## src/rtl/bg_draw_scheduler_pkg.sv

```systemverilog
// Shared constants, state encoding and screen codes for the background/sprite draw scheduler.
package bg_draw_scheduler_pkg;

    localparam int SCR_W      = 160;
    localparam int SCR_H      = 120;
    localparam int SCR_PIXELS = SCR_W * SCR_H;
    localparam int SPR_W      = 8;
    localparam int SPR_H      = 8;
    localparam int SPR_PIXELS = SPR_W * SPR_H;

    typedef enum logic [1:0] {
        IDLE     = 2'd0,
        BG_FILL  = 2'd1,
        SPR_DRAW = 2'd2
    } draw_state_e;

    typedef enum logic [3:0] {
        GAME1        = 4'd0,
        GAME2        = 4'd1,
        GAME3        = 4'd2,
        GAME4        = 4'd3,
        GAME5        = 4'd4,
        GAME6        = 4'd5,
        START        = 4'd6,
        START_LETTER = 4'd7
    } screen_code_e;

    // Codes above the last defined screen fall back to the first game screen.
    function automatic logic [3:0] legal_screen(input logic [3:0] code);
        logic [3:0] res;
        if (code > START_LETTER) begin
            res = GAME1;
        end else begin
            res = code;
        end
        return res;
    endfunction

endpackage

```

## src/rtl/bg_scan_counter.sv

```systemverilog
// Raster walker: x inner loop, y outer loop, plus a running linear address
// so no multiplier is needed to form y*W+x.
module bg_scan_counter #(
    parameter int W  = 160,
    parameter int H  = 120,
    parameter int XW = 8,
    parameter int YW = 7,
    parameter int AW = 15
) (
    input  logic          clk,
    input  logic          rst_n,
    input  logic          clear,
    input  logic          en,
    output logic [XW-1:0] x,
    output logic [YW-1:0] y,
    output logic [AW-1:0] addr
);

    localparam logic [XW-1:0] X_LAST = XW'(W - 1);
    localparam logic [YW-1:0] Y_LAST = YW'(H - 1);
    localparam logic [XW-1:0] X_ONE  = XW'(1);
    localparam logic [YW-1:0] Y_ONE  = YW'(1);
    localparam logic [AW-1:0] A_ONE  = AW'(1);

    // Advance the walk one pixel per enabled cycle, wrapping to the origin after the last pixel.
    always_ff @(posedge clk or negedge rst_n) begin
        if (!rst_n) begin
            x    <= '0;
            y    <= '0;
            addr <= '0;
        end else if (clear) begin
            x    <= '0;
            y    <= '0;
            addr <= '0;
        end else if (en) begin
            if (x == X_LAST) begin
                x <= '0;
                if (y == Y_LAST) begin
                    y    <= '0;
                    addr <= '0;
                end else begin
                    y    <= y + Y_ONE;
                    addr <= addr + A_ONE;
                end
            end else begin
                x    <= x + X_ONE;
                addr <= addr + A_ONE;
            end
        end
    end

endmodule

```

## src/rtl/bg_draw_scheduler.sv

```systemverilog
// Shares the single VGA write port between full-screen background fills streamed
// from a synchronous ROM and small solid-colour sprite draws.
module bg_draw_scheduler
    import bg_draw_scheduler_pkg::*;
(
    input  logic        CLOCK_50,
    input  logic        resetn,
    input  logic        bg_req,
    input  logic [3:0]  screen_sel,
    input  logic        spr_req,
    input  logic [7:0]  spr_x,
    input  logic [6:0]  spr_y,
    input  logic [2:0]  spr_color,
    input  logic [2:0]  rom_color,
    output logic [3:0]  bg_sel,
    output logic [14:0] rom_addr,
    output logic        spr_ack,
    output logic [7:0]  vga_x,
    output logic [6:0]  vga_y,
    output logic [2:0]  vga_color,
    output logic        vga_plot,
    output logic        busy,
    output logic        done
);

    localparam logic [14:0] BG_LAST  = 15'(SCR_PIXELS - 1);
    localparam logic [5:0]  SPR_LAST = 6'(SPR_PIXELS - 1);

    draw_state_e state_r, state_nx_s;
    logic        bg_pend_r, bg_pend_nx_s;
    logic        tail_r, tail_nx_s;
    logic        src_bg_r;
    logic [7:0]  spr_x_r;
    logic [6:0]  spr_y_r;
    logic [2:0]  spr_c_r;

    logic        cnt_clr_s, bg_en_s, spr_en_s;
    logic        start_bg_s, start_spr_s, done_nx_s, ack_nx_s;
    logic [7:0]  bg_x_s;
    logic [6:0]  bg_y_s;
    logic [14:0] bg_addr_s;
    logic [2:0]  spr_dx_s, spr_dy_s;
    logic [5:0]  spr_addr_s;
    logic [8:0]  spr_sx_s;
    logic [7:0]  spr_sy_s;
    logic        spr_in_s;

    bg_scan_counter #(.W(SCR_W), .H(SCR_H), .XW(8), .YW(7), .AW(15)) u_bg_scan (
        .clk   (CLOCK_50),
        .rst_n (resetn),
        .clear (cnt_clr_s),
        .en    (bg_en_s),
        .x     (bg_x_s),
        .y     (bg_y_s),
        .addr  (bg_addr_s)
    );

    bg_scan_counter #(.W(SPR_W), .H(SPR_H), .XW(3), .YW(3), .AW(6)) u_spr_scan (
        .clk   (CLOCK_50),
        .rst_n (resetn),
        .clear (cnt_clr_s),
        .en    (spr_en_s),
        .x     (spr_dx_s),
        .y     (spr_dy_s),
        .addr  (spr_addr_s)
    );

    assign rom_addr = bg_addr_s;

    // Sprite pixel position, widened by one bit so edge sprites clip instead of wrapping.
    always_comb begin
        spr_sx_s = {1'b0, spr_x_r} + {6'd0, spr_dx_s};
        spr_sy_s = {1'b0, spr_y_r} + {5'd0, spr_dy_s};
        spr_in_s = (spr_sx_s < 9'(SCR_W)) && (spr_sy_s < 8'(SCR_H));
    end

    // State register.
    always_ff @(posedge CLOCK_50 or negedge resetn) begin
        if (!resetn) begin
            state_r <= IDLE;
        end else begin
            state_r <= state_nx_s;
        end
    end

    // Next-state logic; tail marks the one drain cycle after the last pixel is issued.
    always_comb begin
        state_nx_s   = state_r;
        tail_nx_s    = tail_r;
        done_nx_s    = 1'b0;
        ack_nx_s     = 1'b0;
        cnt_clr_s    = 1'b0;
        bg_en_s      = 1'b0;
        spr_en_s     = 1'b0;
        start_bg_s   = 1'b0;
        start_spr_s  = 1'b0;
        case (state_r)
            IDLE: begin
                tail_nx_s = 1'b0;
                if (bg_pend_r || bg_req) begin
                    state_nx_s = BG_FILL;
                    start_bg_s = 1'b1;
                    cnt_clr_s  = 1'b1;
                end else if (spr_req) begin
                    state_nx_s  = SPR_DRAW;
                    start_spr_s = 1'b1;
                    ack_nx_s    = 1'b1;
                    cnt_clr_s   = 1'b1;
                end else begin
                    state_nx_s = IDLE;
                end
            end
            BG_FILL: begin
                if (tail_r) begin
                    state_nx_s = IDLE;
                    done_nx_s  = 1'b1;
                    tail_nx_s  = 1'b0;
                end else begin
                    bg_en_s   = 1'b1;
                    tail_nx_s = (bg_addr_s == BG_LAST);
                end
            end
            SPR_DRAW: begin
                if (tail_r) begin
                    state_nx_s = IDLE;
                    done_nx_s  = 1'b1;
                    tail_nx_s  = 1'b0;
                end else begin
                    spr_en_s  = 1'b1;
                    tail_nx_s = (spr_addr_s == SPR_LAST);
                end
            end
            default: begin
                state_nx_s = IDLE;
                tail_nx_s  = 1'b0;
                cnt_clr_s  = 1'b1;
            end
        endcase
    end

    // Background requests collapse into one pending flag, consumed when a fill starts.
    always_comb begin
        bg_pend_nx_s = (bg_pend_r | bg_req) & ~start_bg_s;
    end

    // Control flags, request captures and registered status strobes.
    always_ff @(posedge CLOCK_50 or negedge resetn) begin
        if (!resetn) begin
            bg_pend_r <= 1'b0;
            tail_r    <= 1'b0;
            src_bg_r  <= 1'b0;
            bg_sel    <= 4'd0;
            spr_x_r   <= 8'd0;
            spr_y_r   <= 7'd0;
            spr_c_r   <= 3'd0;
            busy      <= 1'b0;
            done      <= 1'b0;
            spr_ack   <= 1'b0;
        end else begin
            bg_pend_r <= bg_pend_nx_s;
            tail_r    <= tail_nx_s;
            busy      <= (state_nx_s != IDLE);
            done      <= done_nx_s;
            spr_ack   <= ack_nx_s;
            if (start_bg_s) begin
                bg_sel   <= legal_screen(screen_sel);
                src_bg_r <= 1'b1;
            end else if (start_spr_s) begin
                spr_x_r  <= spr_x;
                spr_y_r  <= spr_y;
                spr_c_r  <= spr_color;
                src_bg_r <= 1'b0;
            end
        end
    end

    // Plot strobe and coordinates, one stage behind the walkers to line up with the ROM read.
    always_ff @(posedge CLOCK_50 or negedge resetn) begin
        if (!resetn) begin
            vga_plot <= 1'b0;
            vga_x    <= 8'd0;
            vga_y    <= 7'd0;
        end else if (bg_en_s) begin
            vga_plot <= 1'b1;
            vga_x    <= bg_x_s;
            vga_y    <= bg_y_s;
        end else if (spr_en_s) begin
            vga_plot <= spr_in_s;
            if (spr_in_s) begin
                vga_x <= spr_sx_s[7:0];
                vga_y <= spr_sy_s[6:0];
            end
        end else begin
            vga_plot <= 1'b0;
        end
    end

    // Background pixels come straight from the ROM, which already lags the address by one cycle.
    always_comb begin
        if (src_bg_r) begin
            vga_color = rom_color;
        end else begin
            vga_color = spr_c_r;
        end
    end

endmodule
```

## config.mk

```make
export PLATFORM = asap7
export DESIGN_NAME = bg_draw_scheduler
export DESIGN_NICKNAME = d
export VERILOG_FILES = /design/src/rtl/bg_draw_scheduler_pkg.sv /design/src/rtl/bg_scan_counter.sv /design/src/rtl/bg_draw_scheduler.sv
export SDC_FILE = /design/constraint.sdc
export NUM_CORES = 1
export LEC_CHECK = 0
export ABC_AREA = 1
export BUFFER_PORTS_ARGS = -buffer_cell BUFx4_ASAP7_75t_R
export CORE_UTILIZATION = 35
export CORNER = WC
export DETAILED_ROUTE_END_ITERATION = 8
export PLACE_DENSITY = 0.54
export RECOVER_POWER = 100
export SYNTH_ARGS = -nofsm -noshare
export SYNTH_HDL_FRONTEND = slang
export SYNTH_SLANG_ARGS = --single-unit
export TNS_END_PERCENT = 50
```

## constraint.sdc

```tcl
# times in ps, capacitances in fF
create_clock -name CLOCK_50 -period 520 [get_ports CLOCK_50]
set_clock_uncertainty 15 [all_clocks]
set_input_delay 52 -clock CLOCK_50 [delete_from_list [all_inputs] [get_ports CLOCK_50]]
set_output_delay 52 -clock CLOCK_50 [all_outputs]
set_load 0.5 [all_outputs]
```

==> results of run 1 <==
## layout by cell type (no fill, tap or decap), types with 3 or more instances in the layout
cell type / Yosys / layout
DFFASRHQNx1: 87 / 87
BUFx2: 15 / 79
OR3x1: 5 / 5
XOR2x2: 5 / 5
AO21x1: 62 / 62
OA21x2: 11 / 11
BUFx6f: 4 / 3
BUFx4: 0 / 76
TIEHIx1: 1 / 87
AND3x1: 34 / 34
OAI21x1: 17 / 17
INVx1: 99 / 97
AND2x2: 24 / 24
OAI22x1: 3 / 3
NAND2x1: 84 / 83
NOR2x1: 58 / 58
INVx3: 1 / 6
NAND3x1: 3 / 3
AOI21x1: 19 / 19
AND4x1: 5 / 5
NAND2x2: 12 / 13
## area by class of cell
type,instances,area [um2],share of cell area [%]
multi-input cells,364,35.9,37.7
flip-flops and latches,87,33.0,34.6
repair buffers,150,13.1,13.8
inverters,103,4.67,4.90
tie cells,88,3.85,4.04
well taps,108,3.15,3.30
clock buffers,10,1.12,1.18
clock inverters,6,0.525,0.551
## cells by family after synthesis
group	count (synthesis)	share of synthesized area, %
simple gates	235	29.3
buf+inv	124	8.78
compound gates	122	16.5
flops	87	43.7
xor+xnor	5	1.06
fa+ha+maj	2	0.541
other cells	2	0.116
## sequential cells by signal (all words and copies together), names as in the netlist, 2 cells and up
| register | flops |
|---|---|
| state_r | 2 |
| u_spr_scan.x | 3 |
| u_spr_scan.addr | 6 |
| bg_sel | 3 |
| u_spr_scan.y | 3 |
| spr_c_r | 3 |
| u_bg_scan.y | 7 |
| u_bg_scan.x | 8 |
| vga_y | 7 |
| spr_x_r | 8 |
| vga_x | 8 |
| u_bg_scan.addr | 15 |
| spr_y_r | 7 |
## timing repair
action                     4_1_cts  5_1_grt
setup endpoints to repair        9       28
hold endpoints to repair        79       15
hold buffers                    33        8
cloned                           0        0
resized for setup                0        6
pin swaps                        0        3
setup buffers                    2       10
## metal layers
layer / GRT usage, % / up-vias / wire (um)
M1: - / 2164 / -
M2: 15.9 / 3000 / 617
M3: 13.4 / 218 / 739
M4: 1.47 / 61 / 98
M5: 2.23 / 0 / 55
M6: 0 / 0 / 0
M7: 0 / - / 0
## synthesized netlist by cell type
library cell	count	area, um2
NOR2x2	2	0.292
NOR2x1	58	5.07
AOI221x1	1	0.204
OR3x2	1	0.102
AND5x1	1	0.117
OR2x2	1	0.0875
OR3x1	5	0.437
INVx3	1	0.0729
BUFx2	15	1.09
AND2x2	24	2.10
NAND3x1	3	0.481
BUFx12f	1	0.262
OAI22x1	3	0.437
AO32x1	2	0.233
AO21x1	62	5.42
AND4x1	5	0.510
DFFASRHQNx1	87	33.0
AOI22x1	2	0.292
INVx2	2	0.117
AND3x1	34	2.97
OA21x2	11	1.12
AOI21x1	19	2.22
NAND2x1	84	7.35
NOR3x1	2	0.321
NAND2x2	12	1.75
AO21x2	2	0.204
OAI21x1	17	1.98
OR4x1	1	0.102
TIEHIx1	1	0.0437
AO22x1	1	0.131
BUFx6f	4	0.583
TIELOx1	1	0.0437
INVx1	99	4.33
AND2x4	1	0.146
NAND3x2	1	0.292
OA211x2	2	0.233
INVx4	1	0.0875
FAx1	2	0.408
XOR2x2	5	0.802
BUFx3	1	0.0875
## per-stage QoR
stage          setup TNS [ps]  power, uW
2_1_floorplan            -134        575
3_3_place_gp                0        658
4_1_cts                     0        760
6_report                    0        760
5_1_grt                -0.867        795
3_5_place_dp            -13.8        661
## power by group through the flow
| stage | registers, uW | logic, uW | clock network [uW] |
|---|---|---|---|
| 2_1_floorplan | 257 | 319 | 0 |
| 3_3_place_gp | 259 | 400 | 0 |
| 3_5_place_dp | 259 | 402 | 0 |
| 4_1_cts | 254 | 411 | 94.5 |
| 5_1_grt | 257 | 438 | 99.7 |
| 6_report | 253 | 414 | 92.5 |
## tightest hold or removal path: stages
cell and delay [ps]:
BUFx2 23, BUFx4 37, AO21x1 32
## final timing paths
kind / startpoint / to / slack, ps / cells after the start
min in group asynchronous: resetn / spr_c_r[0] / 72 / 3
worst max register to register: state_r[1] / u_bg_scan.y[0] / 18 / 9
worst min register to register: u_bg_scan.x[7] / u_bg_scan.x[7] / 67 / 1
max in group asynchronous: resetn / u_bg_scan.addr[5] / 193 / 4
worst max-delay path: state_r[1] / u_bg_scan.y[0] / 18 / 9
worst min-delay path: spr_x[0] / spr_x_r[0] / 7 / 3
==> impl_metrics.ini, run 1 <==
[place]
globalplace.congestion = 0.550
place.port_buffers = 68
dp_worst_setup_slack_ps = -6.36
placed_cell_area_um2 = 89.7
place_inst = 847
place_hpwl_mm = 1.17

[timing]
hold_viol_final = 0
finalCritPeriodShare_pct = 96.5
hold_slack_ps = 6.77
maxSlewViolCount = 60
worstMarginPinSlew_ps = 414
slew_headroom_pct = -29.4
fmax_mhz = 1990
post-route-min-period_ps = 502
setup_slack_ps = 18.0
report.final.setup_viol = 0

[floorplan]
dieWidth_um = 16.7
num_io_pins = 70
chipHeight_um = 16.7
dieArea_um2 = 279
core_um2 = 213
start_util_pct = 35.4
placementRows = 54

[worst_setup_path]
cp.required_ps = 573
cp_slowest_cell = DFFASRHQNx1
path_buf_inv = 4
path_cells = INVx1 -> OR3x2 -> NAND3x2 -> INVx3 -> OAI21x1 -> BUFx6f -> NAND2x1 -> INVx1 -> OA21x2
crit_arrival_ps = 555
worst-setup-path-type = flop to flop
worst-path-max-fanout = 8
crit_top_cell = INVx1
startpoint_type = flop
endpoint_kind = flop
crit_family = simple AND/OR/NAND/NOR gates
slowest_delay_ps = 104

[power_and_ir_drop]
swShare_pct = 40.3
pwr_density_cell_nw_per_um2 = 7970
peakVddDrop_uv = 1940
pwr-share-clk_pct = 12.2
pwr-share-comb_pct = 54.5
seqPwrFrac_pct = 33.4
switchingPower_uw = 306
p_leak_uw = 1.04
p_int_uw = 452

[detailed_routing]
drcViolationCount = 0
drtPass1Iterations = 3
viasPerCell = 5.94
drtIter0Drc = 87
ant_nets = 0
wire_per_inst_um = 1.65
via_count = 5443
totalWireLength_mm = 1.51

[clocking]
clkTransAtPathRegs_ps = 42
clock_latency_ps = 96
cts-buffers-inserted = 9
cts.sink_count = 87
htreeDepth = 3
cts_tree = built
cts-root-buf = BUFx4
clock_path_buffers = 2

[layout]
nets = 834
area_growth_pct = 26.2
instances_no_fill = 916
fillCellCount = 1128
utilization_pct = 44.7
drive_gt1_share_pct = 29.1
stdcell_area_um2 = 95.3
insertedDiodeCount = 0

[yosys]
synthCells = 577
yosysUniqueCellTypes = 40
avgSynthCellArea_um2 = 0.131
yosysSeqAreaShare_pct = 43.7
yosysWarnings = 1
synth-seq-cells = 87
syn-cell-area_um2 = 75.5

[global_routing]
track_usage_pct = 6.74
grt_pass1_vias = 5162
grt_pass1_wl_mm = 2.45
grt_max_degree = 60
overflow = 0

[run_status]
violations = slew limit
status = finished, violations left

[min_path]
hp-class = primary input to flop

[job]
maxCapViolCount = 0
Power figures use the tool's default switching activity.
==> run 2, diff against run 1 <==
--- a/config.mk
+++ b/config.mk
@@ -5,12 +5,11 @@
 export SDC_FILE = /design/constraint.sdc
 export NUM_CORES = 1
 export LEC_CHECK = 0
-export ABC_AREA = 1
 export BUFFER_PORTS_ARGS = -buffer_cell BUFx4_ASAP7_75t_R
 export CORE_UTILIZATION = 35
 export CORNER = WC
 export DETAILED_ROUTE_END_ITERATION = 8
-export PLACE_DENSITY = 0.54
+export PLACE_DENSITY = 0.55
 export RECOVER_POWER = 100
 export SYNTH_ARGS = -nofsm -noshare
 export SYNTH_HDL_FRONTEND = slang
==> run 2 against run 1 <==
The run still ends with slew limit unresolved; area after synthesis decreased by 9.7%; count of clock-buffer cells in the layout up 5; synthesized cell count shrank 18%; sequential share of layout area up 2.9 points; non-clock buffer count fell by 4; worst setup slack better by 1.6 ps; final cell count shrank 13%.
==> impl_metrics.ini, run 2 <==
[timing]
hold_viol_final = 0
report.final.setup_viol = 0
fin_setup_tns_ps = 0
maxSlewViolCount = 62
slew_headroom_pct = -34.4
post-route-min-period_ps = 500
fmax_mhz = 2000
grt_setup_unrepaired = no
worstMarginPinSlew_ps = 430
finalCritPeriodShare_pct = 96.2

[layout]
fillCellCount = 983
largest_register_ffs = 15
insertedDiodeCount = 0
nets = 723
multi_input_area_um2 = 30.5
seq_area_um2 = 33.0
final_cell_mix = DFFASRHQNx1 (87), TIEHIx1 (87), BUFx2 (80)
area_growth_pct = 28.8
drive_gt1_share_pct = 35.0
regMostFlops = u_bg_scan.addr

[yosys]
yosysTopAreaCell = DFFASRHQNx1
synth-seq-cells = 87
synthArstFlopShare_pct = 100
synth.most_common_cell = DFFASRHQNx1
syn-cell-area_um2 = 68.2
synth_top_area_share_pct = 48.4
yosysUniqueCellTypes = 35
synthCells = 471
synthTopCellsByCount = DFFASRHQNx1 (87), INVx1 (66), AO21x1 (60)
yosysSeqAreaShare_pct = 48.4
synthTopCellsByArea = DFFASRHQNx1 (48%), AO21x1 (7.7%), INVx1 (4.2%)
synth-main-ff-cell = DFFASRHQNx1
yosysWarnings = 1
avgSynthCellArea_um2 = 0.145

[place]
place_hpwl_mm = 1.08
globalplace.congestion = 0.535
place.port_buffers = 68

[power_and_ir_drop]
power.total_uw = 220
p_leak_uw = 1.11
pwr_density_cell_nw_per_um2 = 2510
peakVddDrop_uv = 1230

[detailed_routing]
drtIter0Drc = 133
drtPass1Iterations = 3
via_count = 4975
totalWireLength_mm = 1.44
drcViolationCount = 0
viasPerCell = 6.23
wire_per_inst_um = 1.80
ant_nets = 0

[clocking]
cts.sink_count = 87
cts-buffers-inserted = 9
htreeDepth = 3
clock_latency_ps = 96
clkTransAtPathRegs_ps = 39
cts-root-buf = BUFx4
cts_tree = built
clock_path_buffers = 2
postCtsSetupRepairBufs = 0

[worst_setup_path]
worst-setup-path-type = flop to flop
r2r_slack_ps = 20
r2r-start = u_bg_scan.x[4]
cp.required_ps = 571
endpoint_kind = flop
startpoint = u_bg_scan.x[4]
startpoint_type = flop
crit_arrival_ps = 551
worst-r2r-cell-count = 6
rr_endpoint = u_bg_scan.y[5]
worst-path-max-fanout = 3
endpoint = u_bg_scan.y[5]

[global_routing]
grt_pass1_vias = 4637
grt_max_degree = 62
grt_pass1_wl_mm = 2.31
track_usage_pct = 7.19
overflow = 0

[floorplan]
core_um2 = 191
num_io_pins = 70
chipHeight_um = 16.0
dieWidth_um = 16.0
start_util_pct = 35.7
dieArea_um2 = 255
placementRows = 51

[run_status]
violations = slew limit
status = finished, violations left

[min_path]
hp-class = primary input to flop
min-delay-start = screen_sel[3]

[job]
maxCapViolCount = 0
run 2: cell count changes after synthesis, moves of 6 or more:
cell and delta:
NOR2x1 -34, OR3x1 +12, NAND2x2 -11, AOI21x1 -15, BUFx2 +6, NAND2x1 -61, AO32x1 +6, OR2x2 +16
XNOR2x2 +17, OR4x1 +6, INVx1 -33, OA21x2 -9
run 2: stage by stage:
stage          utilization [%]  instance area (um2)  setup slack [ps]  hold WS, ps  std cells
2_1_floorplan                -                 71.9              5.39         8.75        557
3_3_place_gp              43.5                 83.2              33.9         70.2        744
3_5_place_dp              43.5                 83.2              28.4         70.4        744
4_1_cts                   45.4                 86.7              20.6        0.868        782
5_1_grt                   46.0                 87.8              3.72         2.26        799
6_report                  46.0                 87.8              19.6         5.39        799
run 2: cell type report:
type / count / area share [%]
tie: 88 / 4.38
inverter: 67 / 3.34
clock inverter: 1 / 0.0830
tap: 102 / 3.39
multi-input combinational: 293 / 34.7
sequential: 87 / 37.6
timing repair buffer: 146 / 14.4
clock buffer: 15 / 2.11
run 2: per-layer routing:
| metal | vias up | wire (um) | GRT usage, % |
|---|---|---|---|
| M6 | 0 | 0 | 0 |
| M2 | 2774 | 590 | 17.3 |
| M4 | 45 | 114 | 2.57 |
| M3 | 240 | 690 | 13.7 |
| M1 | 1916 | - | - |
| M5 | 0 | 43 | 1.74 |
| M7 | - | 0 | 0 |
run 2: cells by family after synthesis:
logic type	synth area share (%)
AOI/OAI and AO/OA	17.5
xor gates and xnor gates	5.41
adders and majority gates	0.599
buffers and inverters	6.78
DFF	48.4
other	0.128
and+or+nand+nor	21.2
run 2: power breakdown:
group	total (uW)	internal (uW)	leakage (uW)	switching [uW]
combinational	17.0	7.33	0.885	8.74
clock	102	51.8	0.0338	50.6
sequential	101	101	0.196	0.0000000000000117
run 2: critical path, stage by stage, from the launching register on:
cell and delay (ps):
DFFASRHQNx1 100, OR5x1 87, OR4x1 67, AND3x1 38, OR5x1 87, XNOR2x2 49
AND2x2 27
run 2: how the worst min path moves through the flow:
stage | endpoint | cells after the start | slack [ps]
floorplan | bg_pend_r | 0 | 9
global placement | vga_x[4] | 1 | 70
detailed placement | vga_x[4] | 1 | 70
CTS | spr_x_r[6] | 3 | 0.9
global route | bg_sel[0] | 4 | 2
finish | bg_sel[2] | 4 | 5
run 2: what timing repair did:
item / in CTS / in global routing
gates resized for setup: 0 / 0
hold buffers: 22 / 17
endpoints found under the hold margin: 81 / 17
==> run 3, diff against run 2 <==
--- a/config.mk
+++ b/config.mk
@@ -9,7 +9,7 @@
 export CORE_UTILIZATION = 35
 export CORNER = WC
 export DETAILED_ROUTE_END_ITERATION = 8
-export PLACE_DENSITY = 0.55
+export PLACE_DENSITY = 0.53
 export RECOVER_POWER = 100
 export SYNTH_ARGS = -nofsm -noshare
 export SYNTH_HDL_FRONTEND = slang
==> constraint.sdc (replaced) <==
# times in ps, capacitances in fF
create_clock -name CLOCK_50 -period 508 [get_ports CLOCK_50]
set_clock_uncertainty 15 [all_clocks]
set_input_delay 50.8 -clock CLOCK_50 [delete_from_list [all_inputs] [get_ports CLOCK_50]]
set_output_delay 50.8 -clock CLOCK_50 [all_outputs]
set_load 0.5 [all_outputs]
==> run 3 against run 2 <==
The run still ends with slew limit unresolved; fmax up 1.5%; sequential power about the same; wire length down 0.76%; critical endpoint unchanged.
==> impl_metrics.ini, run 3 (synthesis results as in run 2) <==
[floorplan]
num_io_pins = 70
start_util_pct = 35.7
core_um2 = 191
placementRows = 51
chipHeight_um = 16.0
dieWidth_um = 16.0
dieArea_um2 = 255

[place]
dp_worst_setup_slack_ps = 11.1
place_hpwl_mm = 1.08
globalplace.congestion = 0.557
place.port_buffers = 68

[worst_setup_path]
rr_endpoint = u_bg_scan.y[5]
r2r_slack_ps = 15
r2r-start = u_bg_scan.x[3]
worst-setup-path-type = flop to flop
endpoint_kind = flop
startpoint_type = flop
endpoint = u_bg_scan.y[5]
worst-path-max-fanout = 3
crit_arrival_ps = 545
startpoint = u_bg_scan.x[3]
worst-r2r-cell-count = 6
cp.required_ps = 560

[clocking]
cts_tree = built
clkTransAtPathRegs_ps = 38
cts.sink_count = 87
clock_path_buffers = 2
clock_latency_ps = 95
cts-root-buf = BUFx4
htreeDepth = 3
cts-buffers-inserted = 9

[power_and_ir_drop]
pwr_density_cell_nw_per_um2 = 2650
peakVddDrop_uv = 1010
pwr-share-comb_pct = 7.5
switchingPower_uw = 61.3
swShare_pct = 26.0
pwr-share-clk_pct = 48.7
p_int_uw = 173
seqPwrFrac_pct = 43.8
p_leak_uw = 1.14

[timing]
report.final.setup_viol = 0
maxSlewViolCount = 52
slew_headroom_pct = -9.80
finalCritPeriodShare_pct = 97.1
setup_slack_ps = 14.8
post-route-min-period_ps = 493
worstMarginPinSlew_ps = 351
grt_setup_unrepaired = no
fmax_mhz = 2030
hold_viol_final = 0

[detailed_routing]
drcViolationCount = 0
drtIter0Drc = 112
viasPerCell = 6.17
totalWireLength_mm = 1.43
wire_per_inst_um = 1.76
drtPass1Iterations = 3
via_count = 5006
ant_nets = 0

[layout]
nets = 736
utilization_pct = 46.5
final_cell_mix = BUFx2 (92), DFFASRHQNx1 (87), TIEHIx1 (87)
area_growth_pct = 30.5
regMostFlops = u_bg_scan.addr
insertedDiodeCount = 0
largest_register_ffs = 15
drive_gt1_share_pct = 36.3
layout_commonest_cell = BUFx2

[global_routing]
use_m4_pct = 2.16
m2_usage_pct = 17.6
track_usage_pct = 7.13
grt_pass1_vias = 4615
grt_max_degree = 52
top_usage_layer = M2
m3_usage_pct = 13.4
grt_pass1_wl_mm = 2.28
overflow = 0

[min_path]
hp-class = primary input to flop

[run_status]
status = finished, violations left
violations = slew limit

[job]
maxCapViolCount = 0
## run 3: what timing repair did
action | 4_1_cts | 5_1_grt
endpoints found under the setup margin | 0 | 11
hold endpoints to repair | 74 | 15
hold buffers | 29 | 15
setup buffers | 0 | 2
gates resized for setup | 0 | 2
## run 3: through the flow
stage                     hold WS (ps)  TNS, ps  cells  instance area [um2]  power, uW
after detailed placement          70.0        0    750                 83.6        120
after global placement            69.3        0    750                 83.6        120
after floorplan                   7.55    -6.61    557                 71.9        111
after global routing              18.1        0    812                 89.0        243
final                             23.0        0    812                 89.0        236
after CTS                      0.00297        0    795                 87.9        236
## run 3: power by group through the flow
stage | combinational [uW] | clock [uW] | sequential [uW]
after floorplan | 4.86 | 0 | 106
after global placement | 13.6 | 0 | 106
after detailed placement | 13.7 | 0 | 106
after CTS | 16.3 | 117 | 103
after global routing | 18.9 | 121 | 103
final | 17.7 | 115 | 103
## run 3: critical path, cell delays in order (launching register included)
cell and delay [ps]:
DFFASRHQNx1 99, OR5x1 87, OR4x1 68, AND3x2 37
OR5x1 81, XNOR2x2 50, AND2x2 28
## run 3: cell type report
cell class	count	area (um2)
clock buffers	16	2.16
fillers	1007	102
inverters	67	2.93
multi-input cells	293	30.5
flip-flops and latches	87	33.0
well taps	102	2.97
tie cells	88	3.85
repair buffers	159	13.6
## run 3: worst min-delay path by stage
stage | start | end | cells past startpoint
6_report | spr_color[1] | spr_c_r[1] | 3
3_3_place_gp | vga_x[4] | vga_x[4] | 1
3_5_place_dp | vga_x[4] | vga_x[4] | 1
5_1_grt | spr_color[1] | spr_c_r[1] | 3
4_1_cts | spr_x[4] | spr_x_r[4] | 3
2_1_floorplan | resetn | bg_pend_r | 0
## run 3: layer usage
layer	vias to the layer above	wire length, um
M1	1942	-
M6	0	0
M4	46	97
M5	0	36
M2	2801	616
M3	217	677
M7	-	0
